## src/rtl/packet_tx_sched.sv

```systemverilog
// rtl/packet_tx_sched.sv - round-robin scheduler sharing one UART packet transmitter among N requesters
module packet_tx_sched #(
  parameter int N            = 4,
  parameter int MAX_LEN      = 32,
  parameter int BUSY_TIMEOUT = 16,
  parameter int GAP_CYCLES   = 4
) (
  input  logic             clock,
  input  logic             reset_n,
  input  logic [N-1:0]     req,
  input  logic [8*N-1:0]   req_cmd,
  input  logic [16*N-1:0]  req_len,
  input  logic [256*N-1:0] req_payload,
  output logic [N-1:0]     gnt,
  output logic [N-1:0]     ack,
  output logic [N-1:0]     err,
  output logic [7:0]       tx_cmd,
  output logic [15:0]      tx_len,
  output logic [255:0]     tx_payload,
  output logic             tx_send,
  input  logic             tx_busy,
  output logic             active
);

  localparam int PW       = (N > 1) ? $clog2(N) : 1;
  localparam int TW       = $clog2(BUSY_TIMEOUT + 1);
  localparam int GW       = $clog2(GAP_CYCLES + 2);
  localparam int GAP_LAST = (GAP_CYCLES > 1) ? GAP_CYCLES - 1 : 0;

  typedef enum logic [2:0] {
    ST_IDLE,
    ST_SEND,
    ST_WAIT_START,
    ST_WAIT_END,
    ST_DONE,
    ST_FAIL,
    ST_GAP
  } state_t;

  state_t         state;
  state_t         state_next;
  logic [PW-1:0]  ptr;
  logic [PW-1:0]  cand;
  logic [PW-1:0]  win_idx;
  logic           win_found;
  logic [N-1:0]   sel;
  logic [TW-1:0]  to_cnt;
  logic [GW-1:0]  gap_cnt;
  logic [15:0]    win_len;
  logic           len_bad;
  logic           to_expired;
  logic           gap_done;
  logic           granted;

  // Scan upward from the requester after the last winner, wrapping at N.
  always_comb begin
    win_found = 1'b0;
    win_idx   = '0;
    cand      = '0;
    for (int k = 1; k <= N; k++) begin
      cand = PW'((int'(ptr) + k) % N);
      if (!win_found && req[cand]) begin
        win_found = 1'b1;
        win_idx   = cand;
      end
    end
  end

  assign win_len    = req_len[{win_idx, 4'b0} +: 16];
  assign len_bad    = {16'd0, win_len} > 32'(MAX_LEN);
  assign to_expired = to_cnt == TW'(BUSY_TIMEOUT - 1);
  assign gap_done   = gap_cnt == GW'(GAP_LAST);

  always_ff @(posedge clock or negedge reset_n) begin
    if (!reset_n) state <= ST_IDLE;
    else          state <= state_next;
  end

  always_comb begin
    state_next = state;
    case (state)
      ST_IDLE:       if (win_found) state_next = len_bad ? ST_FAIL : ST_SEND;
      ST_SEND:       state_next = ST_WAIT_START;
      // Busy takes priority over an expiring counter.
      ST_WAIT_START: begin
        if (tx_busy)         state_next = ST_WAIT_END;
        else if (to_expired) state_next = ST_FAIL;
      end
      ST_WAIT_END:   if (!tx_busy) state_next = ST_DONE;
      ST_DONE:       state_next = ST_GAP;
      ST_FAIL:       state_next = ST_GAP;
      ST_GAP:        if (gap_done) state_next = ST_IDLE;
      default:       state_next = ST_IDLE;
    endcase
  end

  always_ff @(posedge clock or negedge reset_n) begin
    if (!reset_n) begin
      ptr        <= PW'(N - 1);
      sel        <= '0;
      tx_cmd     <= '0;
      tx_len     <= '0;
      tx_payload <= '0;
      to_cnt     <= '0;
      gap_cnt    <= '0;
    end else begin
      if (state == ST_IDLE && win_found) begin
        ptr        <= win_idx;
        sel        <= N'(1) << win_idx;
        tx_cmd     <= req_cmd[{win_idx, 3'b0} +: 8];
        tx_len     <= win_len;
        tx_payload <= req_payload[{win_idx, 8'b0} +: 256];
      end
      if (state == ST_SEND)            to_cnt <= '0;
      else if (state == ST_WAIT_START) to_cnt <= to_cnt + 1'b1;
      if (state == ST_GAP && !gap_done) gap_cnt <= gap_cnt + 1'b1;
      else                              gap_cnt <= '0;
    end
  end

  assign granted = (state == ST_SEND) || (state == ST_WAIT_START) || (state == ST_WAIT_END) ||
                   (state == ST_DONE) || (state == ST_FAIL);
  assign gnt     = granted ? sel : '0;
  assign ack     = (state == ST_DONE) ? sel : '0;
  assign err     = (state == ST_FAIL) ? sel : '0;
  assign tx_send = state == ST_SEND;
  assign active  = state != ST_IDLE;

endmodule

```

## config.mk

```make
export PLATFORM = ihp-sg13g2
export DESIGN_NAME = packet_tx_sched
export DESIGN_NICKNAME = d
export VERILOG_FILES = /design/src/rtl/packet_tx_sched.sv
export SDC_FILE = /design/constraint.sdc
export NUM_CORES = 1
export LEC_CHECK = 0
export BUFFER_PORTS_ARGS = -buffer_cell sg13g2_buf_2
export CORE_AREA = 20 20 466 469
export CTS_CLUSTER_SIZE = 8
export DETAILED_ROUTE_END_ITERATION = 10
export DIE_AREA = 0 0 486 489
export GPL_ROUTABILITY_DRIVEN = 0
export PLACE_DENSITY = 0.45
export SYNTH_ARGS = -nofsm -noshare
export SYNTH_HDL_FRONTEND = slang
export SYNTH_SLANG_ARGS = --single-unit
```

## constraint.sdc

```tcl
create_clock -name clock -period 1.85 [get_ports clock]
set_input_delay 0.37 -clock clock [delete_from_list [all_inputs] [get_ports clock]]
set_output_delay 0.37 -clock clock [all_outputs]
set_load 0.01 [all_outputs]
```

==> metrics, run 1 <==
status=finished clean; postcts setup bufs=0; Final Power=around 39 mW; DR iter-0 viols=2028; antenna violations before repair=15; vias in the first global route=25859; die area=~240000 um^2; xor/xnor share of the synthesized area=0.000421; fmax=around 590 MHz; Most used DFF post-synth=dfrbpq_1; DR WL/cell=about 55 um; register area share after synthesis=0.422; Post-CTS Resized=0; first-pass GRT wire length=about 280000 um; FF+latch count, synth=297; nets=5125; Hold WS=roughly 270 ps; # Taps=0; final hold vios=0; simple logic cell fraction of the synthesized area=0.185; core box area=a little under 200000 um^2; PortBufs=1420; Seq pwr share=0.370; Worst Setup SP=ptr[0]; max_slew headroom=0.846; Initial DRT Pass Iterations=5; ANT nets after route=0; total CTS buffers=47; Net Sw Power=14.8 mW; Worst EP required=between 2000 and 2500 ps; Die Y=between 400 and 500 um; pin slew with the least headroom to its limit=~390 ps; Max Buffers Root-to-Sink=3; DRC viols=0; combinational fraction of design power=0.474; Skew-Pair Late Insertion Delay=290 ps; I/O pins=about 1400; largest net degree at the start of global routing=9; mux contribution to synthesized area=0.0287; H-tree depth=3; Routed WL=~220000 um; hold path start=gap_cnt[2]; R2R cell count=10; Global Route Usage Sum=0.113; hold path cells=2; Avg Vias per Cell=~6.3; CTS Sinks=297; row count=about 120; Leak=between 9000 and 10000 nW; skew final=11.6 ps; Synth Area per Inst=approximately 15 um^2; pins over their fanout limit=0; critical path, cell by cell=a21oi_1 > nand2_2 > and3_1 > buf_8 > buf_8 > buf_1 > mux4_1 > nor4_2 > and4_1 > a21oi_1; grt ovf=0; Root Buffer=buf_16; CP peak stage delay=250 ps; reg-to-reg slack, setup=150 ps; Mapped Area=34500 um^2; number of synthesis warnings=1; CTS tree=done; Hold/Removal Path Class=flip-flop to flip-flop; Crit Path Max Fanout=8; Yosys cell types=35; period utilisation layout=0.918; Post-Syn Nets=between 3000 and 4000; Critical Path Start Type=flip-flop; slowest CP cell=dfrbpq_1; max-slew violations=0; WP data arrival=approximately 1900 ps; RSZ-0062 raised after global routing=false; DP Worst Slack=-194 ps; clock network power share=0.156; Worst-path clk slew=around 30 ps; internal power=~25 mW; WS Path Type=flip-flop to flip-flop; RR Startpoint=ptr[0]; cell count after synthesis=about 2300; initial core utilization=0.174; post-route setup slack=151 ps; vias post-DR=about 25000; Layout area overhead=49.5%; Sw Ratio=0.374; largest family of logic cells by synthesized area=compound AO/OA/AOI/OAI gates; die width=486 um; CP endpoint kind=flip-flop; share of layout cells above drive strength 1=0.420; maxcap violations=0; fin crit period=roughly 1700 ps; Compound-Gate Fraction of Synth Area=0.261; dpl hpwl=approximately 200000 um; pwr dens=roughly 760 nW/um^2; Max VDD drop=~14 mV; cts hold-fix bufs=0; Finish-stage setup viols=0
==> per-layer routing <==
metal   wire (um)  global-route usage  vias up
Metal1          -                   -    11887
Metal2     111000               0.273    12610
Metal5        293           0.0000992        -
Metal3      98500               0.186      890
Metal4       8650             0.00361       26
==> Yosys cell counts (3+ instances only) <==
master / number / area [um^2]
o21ai_1: 20 / 181
nor2_1: 272 / 1970
mux4_1: 16 / 610
inv_1: 8 / 43.5
a21oi_1: 538 / 4880
and2_1: 14 / 127
a21oi_2: 4 / 58.1
nand2_1: 537 / 3900
mux2_1: 21 / 381
buf_16: 3 / 136
buf_2: 77 / 699
nand3_1: 6 / 54.4
buf_8: 62 / 1460
buf_4: 78 / 1130
dfrbpq_1: 297 / 14500
nor3_1: 12 / 109
a22oi_1: 3 / 32.5
a221oi_1: 264 / 3830
buf_1: 12 / 87.1
==> final timing paths <==
kind | end
worst max-delay path | state[2]
worst min-delay path | gap_cnt[2]
worst max register to register | state[2]
worst min register to register | gap_cnt[2]
max in group asynchronous | tx_payload[178]
min in group asynchronous | to_cnt[2]
==> cells by family (layout without fill, tap and decap cells) <==
group / count (synthesis) / count (layout)
buffers and inverters: 241 / 1977
other: 0 / 7
AO/OA/AOI/OAI: 830 / 830
flip-flops: 297 / 297
XOR/XNOR: 1 / 1
AND/OR/NAND/NOR: 858 / 858
multiplexers: 37 / 37
==> through the flow <==
stage               cells  area, um^2  utilization  setup TNS (ps)
CTS                  4000       51500        0.259               0
floorplan            2264       34500            -               0
global route         4007       51600        0.260               0
global placement     3946       49200        0.248           -7060
detailed placement   3949       49200        0.248           -7020
finish               4007       51600        0.260               0
==> final cells by class <==
class	count	area, um^2
fillers	14067	147000
clock inverters	1	5.44
flip-flops and latches	297	14500
multi-input cells	1726	16400
clock buffers	50	2270
repair buffers	1917	18300
inverters	9	50.8
diodes	7	38.1
==> sequential cells by signal, summed over array words and instances, names as in the netlist <==
signal	count
tx_cmd	8
sel	4
tx_len	16
to_cnt	5
state	3
gap_cnt	3
tx_payload	256
ptr	2
==> placed cells by master, fill, tap and decap left out, drive strengths merged, types with 2 or more instances in the layout <==
master / count
mux2: 21
o21ai: 20
a221oi: 264
a22oi: 3
or2: 2
antennanp: 7
nand4: 2
nand3: 6
dfrbpq: 297
or3: 2
mux4: 16
a21oi: 542
nand2b: 2
inv: 10
nor2: 274
and2: 14
nand2: 538
nor3: 13
buf: 1967
==> power by group through the flow <==
stage / logic [mW] / registers (mW) / clock network (mW)
detailed placement: 18.7 / 14.6 / 0
finish: 18.7 / 14.6 / 6.14
global route: 20.4 / 14.8 / 6.43
CTS: 18.8 / 14.6 / 6.18
global placement: 18.7 / 14.7 / 0
floorplan: 8.99 / 14.7 / 0
==> worst max-delay path, delay by kind of cell, from the launching register on <==
kind / cells / cell delay (ps)
buffers and inverters: 3 / 340
AO/OA/AOI/OAI: 2 / 190
flip-flops: 1 / 250
multiplexers: 1 / 200
AND/OR/NAND/NOR: 4 / 580
Power figures use the tool's default switching activity.
==> run 2, diff against run 1 <==
--- a/config.mk
+++ b/config.mk
@@ -12,6 +12,7 @@
 export DIE_AREA = 0 0 486 489
 export GPL_ROUTABILITY_DRIVEN = 0
 export PLACE_DENSITY = 0.45
+export SKIP_CTS_REPAIR_TIMING = 1
 export SYNTH_ARGS = -nofsm -noshare
 export SYNTH_HDL_FRONTEND = slang
 export SYNTH_SLANG_ARGS = --single-unit
==> constraint.sdc (replaced) <==
create_clock -name clock -period 1.85 [get_ports clock]
set_input_delay 0.0925 -clock clock [delete_from_list [all_inputs] [get_ports clock]]
set_output_delay 0.0925 -clock clock [all_outputs]
set_load 0.01 [all_outputs]
==> metrics, run 2 (synthesis gave the netlist of run 1 again) <==
max_slew headroom=0.827 (-0.0184); Final Cell Area=53400 um^2 (+3.5%); Crit path max-delay family=buffers and inverters; DR WL/cell=53.1 um (-2.9%); Global Route Usage Sum=0.114 (+0.000520); die area=238000 um^2 (unchanged); CP peak stage delay=250 ps (about the same); period utilisation layout=0.955 (+0.0368); Hold WS=49.0 ps (-225 ps); CP endpoint kind=flip-flop; critical path, cell by cell=a21oi_2 > nand2_2 > and3_1 > buf_4 > buf_8 > buf_1 > mux4_1 > or4_1 > o21ai_1 > a21oi_1; I/O pins=1421 (unchanged); antenna violations before repair=19 (+4); row count=118 (unchanged); status=finished clean; WS Path Type=flip-flop to flip-flop; Worst-path clk slew=30 ps (about the same); slowest CP cell=dfrbpq_1; DP Area=48200 um^2 (-2.2%); Fin Setup TNS=0 ps (unchanged); fill count=14078 (+0.078%); Layout area overhead=54.7%; Worst EP required=2010 ps (about the same); largest registers=tx_payload (256), tx_len (16), tx_cmd (8); initial core utilization=0.174 (unchanged); nets=5277 (+3.0%); grt ovf=0 (unchanged); WP data arrival=1930 ps (+70 ps); largest register by flop count=tx_payload; commonest non-fill, non-tap cell in the layout=buf_2; DRC viols=0 (unchanged); H-tree depth=3 (unchanged); Final Core Density=0.269 (+0.00904); Crit Path Max Fanout=8 (unchanged); fmax=566 MHz (-3.9%); # Taps=0 (unchanged); pin slew with the least headroom to its limit=433 ps (+46.0 ps); register area=14500 um^2 (unchanged); WP buf/inv=3 (unchanged); pins over their fanout limit=0 (unchanged); first-pass GRT wire length=279000 um (+0.61%); most frequent cells in the layout=buf_2, a21oi_1, nand2_1; share of layout cells above drive strength 1=0.390 (-0.0301); dpl hpwl=197000 um (-0.23%); total CTS buffers=47 (unchanged); core box area=199000 um^2 (unchanged); area of the multi-input gates=16400 um^2 (about the same); fin crit period=1770 ps (+68.1 ps); CTS Sinks=297 (unchanged); vias post-DR=26308 (+3.5%); PortBufs=1420 (unchanged); Max VDD drop=14.8 mV (+6.2%); Finish-stage setup viols=0 (unchanged); Routed WL=221000 um (+0.74%); Avg Vias per Cell=6.33 (-0.19%); Critical Path Start Type=flip-flop; max reg flops=256 (unchanged); Root Buffer=buf_16; Max Buffers Root-to-Sink=3 (unchanged); vias in the first global route=26240 (+1.5%); skew final=8.26 ps (-3.30 ps); ANT nets after route=0 (unchanged); Initial DRT Pass Iterations=5 (unchanged); pwr dens=728 nW/um^2 (-4.9%); Hold/Removal Path Class=input pin to flip-flop; Die Y=489 um (unchanged); die width=486 um (unchanged); DR iter-0 viols=2020 (-0.39%); maxcap violations=0 (unchanged); final hold vios=0 (unchanged); Leak=9370 nW (-1.1%); largest net degree at the start of global routing=9 (unchanged); Skew-Pair Late Insertion Delay=290 ps (about the same); CTS tree=done; max-slew violations=0 (unchanged)
==> run 2: stage by stage <==
stage	worst slack (ps)	cells	power, mW
after CTS	-63.2	3975	38.7
after global routing	-1.16	4156	41.1
final	83.1	4156	38.8
after global placement	-44.4	3922	32.5
after floorplan	512	2264	23.7
after detailed placement	-47.5	3924	32.5
==> run 2: path summary, 6_finish.rpt <==
kind / start / to / slack [ps] / depth (start not counted)
min in group asynchronous: reset_n / tx_payload[168] / 350 / 2
setup / recovery: ptr[1] / state[2] / 80 / 10
hold / removal: req_payload[569] / tx_payload[57] / 50 / 3
hold reg to reg: gap_cnt[2] / gap_cnt[2] / 280 / 2
max in group asynchronous: reset_n / tx_len[13] / 1010 / 4
setup reg to reg: ptr[1] / state[2] / 80 / 10
==> run 2: layout make-up <==
| type | count | area share |
|---|---|---|
| clock inverter | 1 | 0.000102 |
| timing repair buffer | 2069 | 0.376 |
| multi-input combinational | 1726 | 0.307 |
| sequential | 297 | 0.273 |
| antenna | 4 | 0.000408 |
| clock buffer | 50 | 0.0425 |
| inverter | 9 | 0.000952 |
==> run 2: worst min-delay path, cell delays in order <==
cell and delay [ps]:
buf_2 50, a221oi_1 70, a21oi_1 70
==> run 2: per-layer routing <==
| metal | routed length (um) | GRT usage | up-vias |
|---|---|---|---|
| Metal5 | 313 | 0 | - |
| Metal1 | - | - | 12177 |
| Metal4 | 8610 | 0.00163 | 24 |
| Metal2 | 112000 | 0.275 | 13134 |
| Metal3 | 99400 | 0.188 | 973 |
==> run 2: power breakdown <==
group          total (mW)  internal, mW  switching (mW)
clock                6.16          3.93            2.22
combinational        18.1          7.00            11.0
sequential           14.6          13.2            1.44
total                38.8          24.1            14.7
==> run 3, diff against run 2 <==
--- a/config.mk
+++ b/config.mk
@@ -5,13 +5,15 @@
 export SDC_FILE = /design/constraint.sdc
 export NUM_CORES = 1
 export LEC_CHECK = 0
+export ABC_AREA = 1
 export BUFFER_PORTS_ARGS = -buffer_cell sg13g2_buf_2
-export CORE_AREA = 20 20 466 469
+export CORE_AREA = 20 20 467 470
 export CTS_CLUSTER_SIZE = 8
 export DETAILED_ROUTE_END_ITERATION = 10
-export DIE_AREA = 0 0 486 489
+export DIE_AREA = 0 0 487 490
 export GPL_ROUTABILITY_DRIVEN = 0
-export PLACE_DENSITY = 0.45
+export PLACE_DENSITY = 0.44
+export RECOVER_POWER = 50
 export SKIP_CTS_REPAIR_TIMING = 1
 export SYNTH_ARGS = -nofsm -noshare
 export SYNTH_HDL_FRONTEND = slang
==> metrics, run 3 <==
max_slew headroom=0.841 (+0.0137); largest family of logic cells by synthesized area=compound AO/OA/AOI/OAI gates; max reg flops=256 (unchanged); CP peak stage delay=280 ps (+30 ps); most area-consuming cells after synthesis=dfrbpq_1, a221oi_1, a22oi_1; Synth Area per Inst=15.3 um^2 (+0.74%); Skew-Pair Late Insertion Delay=290 ps (about the same); Global Route Usage Sum=0.115 (+0.000749); Worst-path clk slew=30 ps (about the same); register area=14600 um^2 (about the same); post-route setup slack=-25.7 ps (-109 ps); fill count=13588 (-3.5%); share of layout cells above drive strength 1=0.435 (+0.0452); Die Y=490 um (+0.20%); first-pass GRT wire length=281000 um (+0.90%); DR iter-0 viols=2229 (+10%); DR WL/cell=52.1 um (-1.8%); Fin Setup TNS=-50.8 ps (-50.8 ps); Avg Vias per Cell=6.24 (-1.5%); cell mode on critical path=nand2_2; Crit Path Max Fanout=8 (unchanged); largest registers=tx_payload (256), tx_len (16), tx_cmd (8); PortBufs=1420 (unchanged); RR Startpoint=ptr[0]; dpl hpwl=198000 um (+0.64%); vias in the first global route=25577 (-2.5%); count leader, synth=dfrbpq_1; largest register by flop count=tx_payload; final hold vios=0 (unchanged); WP data arrival=2050 ps (+120 ps); Most used DFF post-synth=dfrbpq_1; Root Buffer=buf_16; nets=5455 (+3.4%); CP endpoint kind=flip-flop; DP Worst Slack=-312 ps (-265 ps); hold path start=req_payload[845]; RSZ-0062 raised after global routing=true; register area share after synthesis=0.455 (+0.0330); Initial DRT Pass Iterations=5 (unchanged); Layout area overhead=89.4%; largest net degree at the start of global routing=9 (unchanged); period utilisation layout=1.01 (+0.0588); Critical Path Start Type=flip-flop; fin crit period=1880 ps (+109 ps); area of the multi-input gates=14300 um^2 (-13%); Max Buffers Root-to-Sink=3 (unchanged); FF+latch count, synth=297 (unchanged); total CTS buffers=47 (unchanged); grt ovf=0 (unchanged); pin slew with the least headroom to its limit=399 ps (-34.4 ps); leading area contributor after synthesis=dfrbpq_1; Worst EP required=2020 ps (about the same); CTS tree=done; I/O pins=1421 (unchanged); max-slew violations=0 (unchanged); critical path, cell by cell=buf_8 > nand2_2 > nand2_2 > buf_4 > nand2_2 > nand2_2 > nand2_2 > nand2_2 > nand2_2 > nand2_2 > nor2_2 > buf_8 > buf_16 > buf_16 > buf_16 > a221oi_1 > buf_2 > a22oi_1; die area=239000 um^2 (+0.41%); commonest non-fill, non-tap cell in the layout=buf_2; Yosys cell types=29 (-17%); Hold/Removal Path Class=input pin to flip-flop; Final Cell Area=60600 um^2 (+14%); cell count after synthesis=2085 (-7.9%); xor/xnor share of the synthesized area=0.000908 (+0.000487); DP Area=48700 um^2 (+1.1%); vias post-DR=27023 (+2.7%); Mapped Area=32000 um^2 (-7.2%); Compound-Gate Fraction of Synth Area=0.301 (+0.0400); skew final=9.98 ps (+1.72 ps); initial core utilization=0.161 (-0.0129); die width=487 um (+0.21%); # Taps=0 (unchanged); fmax=533 MHz (-5.8%); failing checks=negative setup slack; Post-Syn Nets=3212 (-5.3%); Routed WL=226000 um (+2.4%); Yosys top cell area share=0.455 (+0.0330); row count=118 (unchanged); H-tree depth=3 (unchanged); WS Path Type=flip-flop to flip-flop; CTS Sinks=297 (unchanged); simple logic cell fraction of the synthesized area=0.126 (-0.0592); status=finished with violations; maxcap violations=0 (unchanged); ANT nets after route=0 (unchanged); Post-synth top cells=dfrbpq_1, a22oi_1, a21oi_1; mux contribution to synthesized area=0.00397 (-0.0248); number of synthesis warnings=1 (unchanged); most frequent cells in the layout=buf_2, buf_1, dlygate4sd3_1; slowest CP cell=a221oi_1; pins over their fanout limit=0 (unchanged); Finish-stage setup viols=7 (+7); DRC viols=0 (unchanged); Worst Setup SP=ptr[0]; antenna violations before repair=10 (-9); core box area=199000 um^2 (+0.22%)
## run 3: changes by cell type in the layout (fill, tap and decap cells not counted), moves of 66 or more
cell,delta
a22oi_1,+283
nor2b_2,+88
nor2b_1,+168
nand2_1,-446
buf_16,+66
a21oi_1,-288
nor2_1,-239
dlygate4sd3_1,+181
buf_8,+87
inv_1,+260
## run 3: final cells by class
cell class,instances,area share
repair buffers,2393,0.462
clock inverters,1,0.0000898
multi-input cells,1318,0.236
clock buffers,50,0.0374
inverters,271,0.0245
diodes,2,0.000180
flip-flops and latches,297,0.240
## run 3: through the flow
| stage | hold slack, ps | std cells | utilization |
|---|---|---|---|
| after floorplan | 190 | 2085 | - |
| after global placement | 252 | 3845 | 0.244 |
| after detailed placement | 257 | 3851 | 0.245 |
| after CTS | -77.7 | 3902 | 0.256 |
| after global routing | -7.09 | 4331 | 0.304 |
| final | 33.4 | 4332 | 0.304 |
## run 3: per-layer routing
| metal | GRT usage | wire length, um |
|---|---|---|
| Metal2 | 0.266 | 110000 |
| Metal3 | 0.194 | 104000 |
| Metal4 | 0.00449 | 11400 |
| Metal5 | 0.000892 | 816 |
## run 3: worst max-delay path: cells and delay by family, from the launching register on
kind / cells / cell delay (ps)
and+or+nand+nor: 9 / 510
AOI/OAI and AO/OA: 2 / 330
DFF: 1 / 220
buffers and inverters: 7 / 690
## run 3: final timing paths
kind / endpoint / slack [ps] / cells after the start
worst max-delay path: tx_payload[181] / -30 / 18
worst min-delay path: tx_payload[77] / 30 / 3
worst max register to register: tx_payload[181] / -30 / 18
worst min register to register: gap_cnt[0] / 260 / 1
max in group asynchronous: tx_payload[168] / 400 / 5
min in group asynchronous: tx_payload[107] / 450 / 2
## run 3: kinds of logic after synthesis
kind of cell	after synthesis
compound gates	848
xor+xnor	2
buf+inv	470
flops	297
mux	7
simple gates	461
Power of run 3 is left out: the tool's default activity adds up to more than one toggle a clock period on the data nets, which glitch-free logic cannot reach.
